### src/rtl/serial_subtractor.sv
// Bit-serial unsigned subtractor: one full-subtractor cell plus a borrow flop,
// LSB first, one bit per clock, behind a start/done handshake.
module serial_subtractor #(
    parameter int WIDTH = 8
) (
    input  logic             clk,
    input  logic             rst,
    input  logic             start,
    input  logic [WIDTH-1:0] a,
    input  logic [WIDTH-1:0] b,
    output logic             busy,
    output logic             dbit,
    output logic             dbit_valid,
    output logic             done,
    output logic [WIDTH-1:0] diff,
    output logic             borrow,
    output logic [1:0]       dbg_state
);

    // Handshake: start is a request taken only in IDLE or DONE; done is a
    // one-cycle pulse, and diff/borrow stay valid until the next accepted start.
    localparam int CW = (WIDTH <= 2) ? 1 : $clog2(WIDTH);
    localparam logic [CW-1:0] LAST = CW'(WIDTH - 1);

    typedef enum logic [1:0] {
        S_IDLE  = 2'd0,
        S_SHIFT = 2'd1,
        S_DONE  = 2'd2
    } state_t;

    state_t           state_q, state_d;
    logic [WIDTH-1:0] opa_q, opa_d;
    logic [WIDTH-1:0] opb_q, opb_d;
    logic [WIDTH-1:0] res_q, res_d;
    logic [WIDTH-1:0] diff_q, diff_d;
    logic [CW-1:0]    cnt_q, cnt_d;
    logic             bin_q, bin_d;
    logic             borrow_q, borrow_d;

    logic x_bit, y_bit, d_bit, bout;

    // Full-subtractor cell on the current LSBs.
    assign x_bit = opa_q[0];
    assign y_bit = opb_q[0];
    assign d_bit = x_bit ^ y_bit ^ bin_q;
    assign bout  = (~x_bit & y_bit) | (~(x_bit ^ y_bit) & bin_q);

    always_ff @(posedge clk) begin
        if (rst) begin
            state_q  <= S_IDLE;
            opa_q    <= '0;
            opb_q    <= '0;
            res_q    <= '0;
            diff_q   <= '0;
            cnt_q    <= '0;
            bin_q    <= 1'b0;
            borrow_q <= 1'b0;
        end else begin
            state_q  <= state_d;
            opa_q    <= opa_d;
            opb_q    <= opb_d;
            res_q    <= res_d;
            diff_q   <= diff_d;
            cnt_q    <= cnt_d;
            bin_q    <= bin_d;
            borrow_q <= borrow_d;
        end
    end

    always_comb begin
        state_d  = state_q;
        opa_d    = opa_q;
        opb_d    = opb_q;
        res_d    = res_q;
        diff_d   = diff_q;
        cnt_d    = cnt_q;
        bin_d    = bin_q;
        borrow_d = borrow_q;
        case (state_q)
            S_IDLE, S_DONE: begin
                if (start) begin
                    state_d = S_SHIFT;
                    opa_d   = a;
                    opb_d   = b;
                    bin_d   = 1'b0;
                    cnt_d   = '0;
                end else if (state_q == S_DONE) begin
                    state_d = S_IDLE;
                end
            end
            S_SHIFT: begin
                opa_d = {1'b0, opa_q[WIDTH-1:1]};
                opb_d = {1'b0, opb_q[WIDTH-1:1]};
                res_d = {d_bit, res_q[WIDTH-1:1]};
                bin_d = bout;
                cnt_d = cnt_q + CW'(1);
                if (cnt_q == LAST) begin
                    // The last bit lands in the result on the same edge it is published.
                    state_d  = S_DONE;
                    diff_d   = {d_bit, res_q[WIDTH-1:1]};
                    borrow_d = bout;
                    cnt_d    = '0;
                end
            end
            default: state_d = S_IDLE;
        endcase
    end

    assign busy       = (state_q == S_SHIFT);
    assign dbit_valid = busy;
    assign dbit       = busy & d_bit;
    assign done       = (state_q == S_DONE);
    assign diff       = diff_q;
    assign borrow     = borrow_q;
    assign dbg_state  = state_q;

endmodule

### config.mk
export PLATFORM = ihp-sg13g2
export DESIGN_NAME = serial_subtractor
export DESIGN_NICKNAME = d
export VERILOG_FILES = /design/src/rtl/serial_subtractor.sv
export SDC_FILE = /design/constraint.sdc
export NUM_CORES = 1
export LEC_CHECK = 0
export BUFFER_PORTS_ARGS = -buffer_cell sg13g2_buf_2
export CORE_UTILIZATION = 30
export DETAILED_ROUTE_END_ITERATION = 8
export PLACE_DENSITY = 0.58
export SYNTH_ARGS = -nofsm -noshare
export SYNTH_HDL_FRONTEND = slang
export SYNTH_SLANG_ARGS = --single-unit
### constraint.sdc
create_clock -name clk -period 0.9 [get_ports clk]
set_input_delay 0.045 -clock clk [delete_from_list [all_inputs] [get_ports clk]]
set_output_delay 0.045 -clock clk [all_outputs]
set_load 0.01 [all_outputs]
==> results of run 1 <==
logic make-up (layout without fill, tap and decap cells):
kind of cell	Yosys count	count (layout)	share of synthesized area, %
xor+xnor	3	3	1.26
other cells	1	38	0.210
compound gates	25	25	6.87
mux	14	14	7.71
buf+inv	15	83	6.71
simple gates	93	93	23.4
flops	38	38	53.8
layout by cell type, fill, tap and decap left out:
cell	n
dfrbpq_2	4
tiehi	38
nand2b_1	1
nor2_1	22
mux2_1	7
buf_2	38
nand2_1	15
dlygate4sd3_1	1
xnor2_1	3
nor2b_1	1
nand3_1	1
o21ai_1	1
nor2_2	16
mux2_2	7
nand2b_2	1
or2_1	1
nor3_2	7
buf_1	17
inv_1	2
buf_16	1
nand3b_1	1
a21o_1	1
a22oi_1	4
inv_2	1
buf_8	13
a21oi_1	10
nor3_1	7
inv_8	1
nand2_2	18
nor2b_2	2
a21oi_2	9
dfrbpq_1	34
buf_4	9
power by group through the flow:
stage / combinational [mW] / sequential, mW / clock (mW)
floorplan: 0.283 / 2.43 / 0
global placement: 0.350 / 2.44 / 0
detailed placement: 0.352 / 2.44 / 0
CTS: 0.406 / 2.41 / 0.796
global route: 0.498 / 2.42 / 0.859
finish: 0.457 / 2.41 / 0.764
layer usage:
metal	part of all wire, %	vias to the layer above	global-route usage [%]
Metal4	0.86	0	0
Metal5	0	-	0
Metal1	-	826	-
Metal2	56	587	10.5
Metal3	43	9	6.69
worst min-delay path by stage:
| stage | end | slack (ns) | depth (start not counted) |
|---|---|---|---|
| final | opb_q[7]$_SDFFE_PP0P_ | 0.01 | 3 |
| after global routing | opb_q[7]$_SDFFE_PP0P_ | 0.005 | 3 |
| after CTS | opb_q[7]$_SDFFE_PP0P_ | 0.002 | 3 |
| after detailed placement | res_q[7]$_SDFFE_PP0P_ | 0.24 | 2 |
| after global placement | res_q[7]$_SDFFE_PP0P_ | 0.23 | 2 |
| after floorplan | opa_q[7]$_SDFFE_PP0P_ | 0.17 | 2 |
registers in the layout (all words and copies together) (netlist names):
name       count
borrow         1
cnt_q          3
opb_q          8
res_q          7
diff           8
bin_q          1
dbg_state      2
opa_q          8
what timing repair did:
action,4_1_cts,5_1_grt
pin swaps,2,23
setup buffers,10,4
resized for setup,19,49
setup endpoints to repair,6,36
hold buffers,1,0
endpoints found under the hold margin,2,0
per-stage QoR:
| stage | power (mW) | hold slack, ns |
|---|---|---|
| 2_1_floorplan | 2.71 | 0.173 |
| 3_3_place_gp | 2.79 | 0.234 |
| 3_5_place_dp | 2.79 | 0.242 |
| 4_1_cts | 3.61 | 0.00155 |
| 5_1_grt | 3.77 | 0.00452 |
| 6_report | 3.63 | 0.0108 |
worst reg2reg max path, delay by kind of cell, from the launching register on:
kind	cells	stage delay (ns)
simple gates	3	0.34
buf+inv	2	0.22
flops	1	0.19
compound gates	1	0.05
layout make-up:
cell class	count	share of cell area (%)
repair buffers	70	18.0
clock inverters	2	0.234
flip-flops and latches	38	40.2
tie cells	38	5.93
multi-input cells	135	32.3
clock buffers	9	2.81
inverters	2	0.546
==> results by group, run 1 <==
Floorplan
  – Well Taps: 0
  – Io pins: 34
  – Rows: 28
  – Initial Util: 30.5%
  – Die width: 142 µm
  – Die area: 0.0203 mm²
  – Core ar.: 0.0113 mm²
  – Die Span Y: 142 µm

Timing
  – Slew Limit Fails: 0
  – Final setup viols: 8
  – Worst Tran Pin Value: 0.192 ns
  – Crit share post-route: 104%
  – RSZ-0062 raised after global routing: true
  – Final WS setup: -0.0340 ns
  – Skew final: 0.00541 ns
  – Fmax: 1070 MHz
  – Setup TNS: -0.128 ns
  – Final Hold Fails: 0
  – Tmin final: 0.934 ns
  – Pins over their fanout limit: 0
  – Rel. slew slack: 92.3%

Critical path
  – WP data required: 0.85 ns
  – CP Buf/Inv Count: 2
  – CP cell instances: xnor2_1, xnor2_1, nand2_2, inv_2, buf_8
  – RR Startpoint: dbg_state[1]$_SDFFE_PP0P_
  – Worst Setup SP: bin_q$_SDFFE_PP0P_
  – Worst Reg2Reg Path Length in Cells: 6
  – CP delay by family, top: XOR/XNOR gates
  – WS Path Type: reg2out
  – Reg-to-reg endpoint: diff[2]$_SDFFE_PP0P_
  – Worst setup SP type: flip-flop
  – Worst setup path endpoint: dbit
  – Flop-to-flop setup slack: -0.02 ns
  – Most used cell, CP: xnor2_1
  – CP max stage delay: 0.20 ns
  – Worst-path fanout max: 2
  – Crit path DAT: 0.89 ns
  – Endpoint type of the worst setup path: output pin
  – Stages on worst setup path: 5
  – CP max stage cell: dfrbpq_2

Logic synthesis
  – Top-area cell type share of the netlist area: 53.8%
  – Yosys warns: 1
  – Synthesis-stage register bit count: 38
  – Most frequent cells after synthesis: 38 x dfrbpq_1, 33 x nand2_1, 29 x nor2_1
  – Post-Syn Area: 0.00346 mm²
  – Average cell area after synthesis: 18.3 µm²
  – Sequential fraction of the synthesis area: 53.8%
  – Main synth FF type: dfrbpq_1
  – Largest cells by area after synthesis: dfrbpq_1 54%, nand2_1 6.9%, nor2_1 6.1%
  – Biggest area consumer among synthesized cells: dfrbpq_1
  – Mapped Cells: 189
  – Top-count cell post-synth: dfrbpq_1
  – Netlist cell types: 28

GRT
  – Largest net degree at the start of global routing: 9
  – Overflow after GRT: 0
  – Vias in the first global route: 1,521
  – First-pass GRT wire length: 9270 µm
  – GR Util All Layers: 4.20%
  – Antenna violations before repair: 0

Outcome
  – Status: complete, but fails checks
  – Failing checks: setup timing

Final layout
  – Final Util: 41.0%
  – Multi-input combinational cell area: 0.00150 mm²
  – Final Cell Area: 0.00465 mm²
  – Area Growth Syn to Fin: 34.4%
  – Antenna fix cells: 0
  – Non-filler cells, final: 294
  – Fin nets: 313
  – Share of cells above drive strength 1: 43.2%
  – Filler Cell Count: 730
  – Sequential Area: 0.00187 mm²

CTS
  – Clk root buf: buf_4
  – H-tree depth: 3
  – Clk pin slew, worst setup/hold paths: 0.05 ns
  – Skew-Pair Late Insertion Delay: 0.23 ns
  – CTS sink cnt: 38
  – CTS tree: done
  – Clock buffer depth: 2
  – Total CTS buffers: 9

Pwr
  – Leakage: 440 nW
  – Sw Share: 17.4%
  – Flop pwr share: 66.4%
  – Pint: 3.00 mW
  – Clk pwr share: 21.0%
  – P per Cell Area: 781 mW/mm²
  – VDD IR-drop max: 5840 µV
  – Combinational power share: 12.6%
  – Psw: 632 µW

Place
  – Routability cong.: 0.467
  – Dpl cells: 269
  – IO Port Bufs: 33
  – Pre-CTS WS: -0.00236 ns
  – Placed Area: 0.00404 mm²
  – DP HPWL: 4390 µm

Hold path
  – Hold path start: b[7]
  – Worst Hold Class: in2reg

Routing
  – DRT iter0 DRCs: 63
  – Via count: 1,422
  – Detailed Route WL: 6080 µm
  – Metal3 routed WL: 2600 µm
  – Metal4 wire length: 52 µm
  – Metal2 WL: 3430 µm
  – DRC: 0
  – Detail Route Antenna Nets: 0
  – Wire length per cell: 20.7 µm
  – Routed vias/inst: 4.84
  – Pre-Repair DR Iteration Count: 4

Run
  – Number of max-cap violations: 0
No activity file was read; power rests on OpenSTA's default activity.
==> run 2: changes to the inputs <==
Settings changed: CELL_PAD_IN_SITES_DETAIL_PLACEMENT from default to 0, CELL_PAD_IN_SITES_GLOBAL_PLACEMENT from default to 1, PLACE_DENSITY 0.58 to 0.67.
==> results by group, run 2 (synthesis results as in run 1) <==
Timing
  – Skew final: 0.00230 ns
  – Setup TNS: -0.0356 ns
  – Rel. slew slack: 93.0%
  – Fmax: 1070 MHz
  – RSZ-0062 raised after global routing: true
  – Slew Limit Fails: 0
  – Worst Tran Pin Value: 0.175 ns
  – Final Hold Fails: 0
  – Final setup viols: 1
  – Pins over their fanout limit: 0
  – Tmin final: 0.936 ns
  – Crit share post-route: 104%
  – Final WS setup: -0.0356 ns

Routing
  – DRT iter0 DRCs: 61
  – Metal2 WL: 3530 µm
  – DRC: 0
  – Metal3 routed WL: 2530 µm
  – Detail Route Antenna Nets: 0
  – Detailed Route WL: 6090 µm
  – Pre-Repair DR Iteration Count: 4
  – Wire length per cell: 20.6 µm
  – Via count: 1,422
  – Routed vias/inst: 4.80
  – Metal4 wire length: 27 µm

CTS
  – Clk root buf: buf_4
  – Skew-Pair Late Insertion Delay: 0.23 ns
  – H-tree depth: 3
  – Total CTS buffers: 9
  – CTS tree: done
  – CTS sink cnt: 38
  – Clk pin slew, worst setup/hold paths: 0.04 ns
  – Clock buffer depth: 2

Critical path
  – Crit path DAT: 0.89 ns
  – WP data required: 0.85 ns
  – Flop-to-flop setup slack: 0.04 ns
  – Worst setup SP type: flip-flop
  – Worst setup path endpoint: dbit
  – Endpoint type of the worst setup path: output pin
  – RR Startpoint: dbg_state[0]$_SDFFE_PP0P_
  – Worst Setup SP: bin_q$_SDFFE_PP0P_
  – Reg-to-reg endpoint: opb_q[0]$_SDFFE_PP0P_
  – Worst-path fanout max: 2
  – WS Path Type: reg2out
  – Worst Reg2Reg Path Length in Cells: 5

Final layout
  – Filler Cell Count: 745
  – Commonest non-fill, non-tap cell in the layout: tiehi
  – Most frequent cells in the layout: 38 x tiehi, 37 x buf_2, 36 x dfrbpq_1, 30 x nand2_1, 24 x buf_1
  – Area Growth Syn to Fin: 30.2%
  – Sequential Area: 0.00187 mm²
  – Fin nets: 315
  – Antenna fix cells: 0
  – Final Util: 39.8%
  – Share of cells above drive strength 1: 33.1%
  – Multi-input combinational cell area: 0.00140 mm²

Pwr
  – VDD IR-drop max: 5530 µV
  – Leakage: 442 nW
  – P per Cell Area: 801 mW/mm²
  – Pwr Total: 3.61 mW

Floorplan
  – Die Span Y: 142 µm
  – Die width: 142 µm
  – Rows: 28
  – Initial Util: 30.5%
  – Io pins: 34
  – Die area: 0.0203 mm²
  – Core ar.: 0.0113 mm²
  – Well Taps: 0

Hold path
  – Worst Hold Class: in2reg

GRT
  – Antenna violations before repair: 0
  – Largest net degree at the start of global routing: 9
  – GR Util All Layers: 4.34%
  – First-pass GRT wire length: 9450 µm
  – Vias in the first global route: 1,523
  – Overflow after GRT: 0

Place
  – Routability cong.: 0.492
  – Pre-CTS WS: 0.00146 ns
  – DP HPWL: 4550 µm
  – IO Port Bufs: 33

Run
  – Number of max-cap violations: 0

Outcome
  – Status: complete, but fails checks
  – Failing checks: setup timing
==> run 2: area by class of cell <==
type / instances / area share [%]
clock buffer: 9 / 2.90
clock inverter: 2 / 0.242
inverter: 2 / 0.564
multi-input combinational: 135 / 31.2
sequential: 38 / 41.4
tie: 38 / 6.12
timing repair buffer: 72 / 17.6
==> run 2: where the power goes <==
| part | internal [mW] | switching (mW) |
|---|---|---|
| sequential | 2.38 | 0.0295 |
| clock | 0.373 | 0.384 |
| combinational | 0.232 | 0.209 |
==> run 2: how the worst min path moves through the flow <==
stage,from,end,slack [ns],cells after the start
CTS,a[7],opa_q[7]$_SDFFE_PP0P_,0.007,3
global route,rst,bin_q$_SDFFE_PP0P_,0.003,2
detailed placement,a[7],opa_q[7]$_SDFFE_PP0P_,0.25,3
floorplan,a[7],opa_q[7]$_SDFFE_PP0P_,0.17,2
global placement,a[7],opa_q[7]$_SDFFE_PP0P_,0.24,3
finish,a[7],opa_q[7]$_SDFFE_PP0P_,0.02,3
==> run 2: metal layers <==
layer	track usage (%)	vias up	share of wire, %
Metal5	0	-	0
Metal3	6.74	5	42
Metal2	11.1	590	58
Metal1	-	827	-
Metal4	0	0	0.44
==> run 2: critical path, stage by stage (launching register included) <==
cell and delay (ns):
dfrbpq_2 0.20, xnor2_1 0.10, xnor2_1 0.17, nand2_2 0.10, inv_2 0.03, buf_2 0.08
==> run 2: repair_timing <==
| action | CTS | global route |
|---|---|---|
| hold buffers | 0 | 0 |
| setup buffers | 8 | 8 |
| gates resized for setup | 5 | 26 |
| setup endpoints to repair | 4 | 30 |
| pin swaps | 4 | 7 |
| endpoints found under the hold margin | 0 | 0 |
==> run 2: per-stage QoR <==
step	cell area (µm²)	hold WS, ns	instances
floorplan	3730	0.173	226
global placement	4090	0.243	272
detailed placement	4090	0.253	272
CTS	4310	0.00715	291
global route	4500	0.00270	296
finish	4500	0.0212	296
==> run 3: changes to the inputs <==
Settings changed: PLACE_DENSITY 0.67 to default, PLACE_DENSITY_LB_ADDON from default to 0.1.
Clock period 0.9 ns to 1 ns, I/O delays scaled along.
==> results by group, run 3 (synthesis results as in run 1) <==
Outcome
  – Status: complete, no violations

Place
  – Pre-CTS WS: 0.0558 ns
  – Routability cong.: 0.479
  – Placed Area: 0.00404 mm²
  – IO Port Bufs: 33
  – DP HPWL: 4630 µm

Timing
  – Tmin final: 0.924 ns
  – Final WS setup: 0.0760 ns
  – Skew final: 0.00323 ns
  – Fmax: 1080 MHz
  – Rel. slew slack: 91.8%
  – Crit share post-route: 92.4%
  – Setup TNS: 0 ns
  – Pins over their fanout limit: 0
  – Worst Tran Pin Value: 0.205 ns
  – Slew Limit Fails: 0
  – Final setup viols: 0
  – Final Hold Fails: 0

CTS
  – CTS sink cnt: 38
  – Hold buffers post-CTS: 0
  – CTS tree: done
  – Skew-Pair Late Insertion Delay: 0.23 ns
  – Clk root buf: buf_4
  – Clock buffer depth: 2
  – Clk pin slew, worst setup/hold paths: 0.04 ns
  – Total CTS buffers: 9
  – H-tree depth: 3

Routing
  – Via count: 1,398
  – Detailed Route WL: 6050 µm
  – DRC: 0
  – Detail Route Antenna Nets: 0
  – Pre-Repair DR Iteration Count: 4
  – Wire length per cell: 21.5 µm
  – DRT iter0 DRCs: 40
  – Routed vias/inst: 4.98

GRT
  – Vias in the first global route: 1,496
  – Antenna violations before repair: 0
  – GR Util All Layers: 4.48%
  – Largest net degree at the start of global routing: 9
  – First-pass GRT wire length: 9550 µm
  – Overflow after GRT: 0

Critical path
  – Worst Reg2Reg Path Length in Cells: 5
  – Endpoint type of the worst setup path: flip-flop
  – Flop-to-flop setup slack: 0.08 ns
  – Reg-to-reg endpoint: res_q[6]$_SDFFE_PP0P_
  – Crit path DAT: 1.02 ns
  – WS Path Type: reg2reg
  – Worst setup SP type: flip-flop
  – WP data required: 1.09 ns
  – Worst-path fanout max: 8
  – RR Startpoint: dbg_state[1]$_SDFFE_PP0P_

Final layout
  – Commonest non-fill, non-tap cell in the layout: buf_2
  – Final Cell Area: 0.00423 mm²
  – Sequential Area: 0.00187 mm²
  – Share of cells above drive strength 1: 29.9%
  – Filler Cell Count: 755
  – Antenna fix cells: 0
  – Area Growth Syn to Fin: 22.4%
  – Fin nets: 300
  – Most frequent cells in the layout: 39 x buf_2, 38 x tiehi, 35 x dfrbpq_1, 32 x nand2_1, 29 x nor2_1
  – Multi-input combinational cell area: 0.00136 mm²
  – Final Util: 37.4%

Hold path
  – Hold-critical path depth: 3
  – End of the worst hold path: opb_q[7]$_SDFFE_PP0P_
  – Worst Hold Class: in2reg
  – Hold path start: b[7]

Floorplan
  – Die width: 142 µm
  – Io pins: 34
  – Core ar.: 0.0113 mm²
  – Well Taps: 0
  – Initial Util: 30.5%
  – Rows: 28
  – Die area: 0.0203 mm²
  – Die Span Y: 142 µm

Pwr
  – Leakage: 455 nW
  – P per Cell Area: 753 mW/mm²
  – Pwr Total: 3.19 mW
  – VDD IR-drop max: 6180 µV

Run
  – Number of max-cap violations: 0
-- run 3: cell count changes in the layout (fill, tap and decap cells not counted), moves of 2 or more --
cell and change:
buf_1 -12, buf_2 +2, buf_4 +2, buf_8 -6
nand2_1 +2, nand2_2 -2, nor2_1 +8, nor2_2 -8
-- run 3: per-layer routing --
metal | vias to the layer above | track usage (%) | wire [µm]
Metal4 | 0 | 0 | 0
Metal5 | - | 0 | 0
Metal1 | 802 | - | -
Metal2 | 596 | 11.6 | 3440
Metal3 | 0 | 6.85 | 2610
-- run 3: layout make-up --
class	instances	share of cell area (%)
Sequential cell	38	44.1
Clock buffer	9	3.08
Timing Repair Buffer	57	13.3
Multi-Input combinational cell	135	32.2
Clock inverter	2	0.257
Tie cell	38	6.51
Inverter	2	0.557
-- run 3: worst max path at each step --
| stage | startpoint | endpoint | slack [ns] | cells after the start |
|---|---|---|---|---|
| 3_3_place_gp | dbg_state[1]$_SDFFE_PP0P_ | opb_q[5]$_SDFFE_PP0P_ | 0.07 | 5 |
| 6_report | dbg_state[1]$_SDFFE_PP0P_ | res_q[6]$_SDFFE_PP0P_ | 0.08 | 5 |
| 5_1_grt | opa_q[0]$_SDFFE_PP0P_ | dbit | -0.0005 | 5 |
| 3_5_place_dp | dbg_state[0]$_SDFFE_PP0P_ | opb_q[5]$_SDFFE_PP0P_ | 0.06 | 5 |
| 4_1_cts | dbg_state[1]$_SDFFE_PP0P_ | dbit | 0.01 | 6 |
| 2_1_floorplan | dbg_state[0]$_SDFFE_PP0P_ | opa_q[0]$_SDFFE_PP0P_ | 0.18 | 6 |
-- run 3: power breakdown --
part	switching, mW	total (mW)	internal [mW]
combinational	0.165	0.327	0.162
sequential	0.0287	2.17	2.14
clock	0.353	0.689	0.336
total	0.547	3.19	2.64
-- run 3: through the flow --
step           hold slack [ns]  std cells
6_report                0.0198        281
5_1_grt                0.00115        281
4_1_cts                0.00578        279
3_5_place_dp             0.253        267
3_3_place_gp             0.254        267
2_1_floorplan            0.178        226
-- run 3: worst max-delay path, stage by stage (launching register included) --
cell and delay (ns):
dfrbpq_1 0.19, nand2b_2 0.12, buf_4 0.13, buf_1 0.17, nand2_1 0.09, a21oi_1 0.10
-- run 3: timing repair --
action / 4_1_cts / 5_1_grt
cloned: 0 / 0
setup buffers: 1 / 2
endpoints found under the setup margin: 2 / 18
pin swaps: 0 / 2
gates resized for setup: 1 / 9
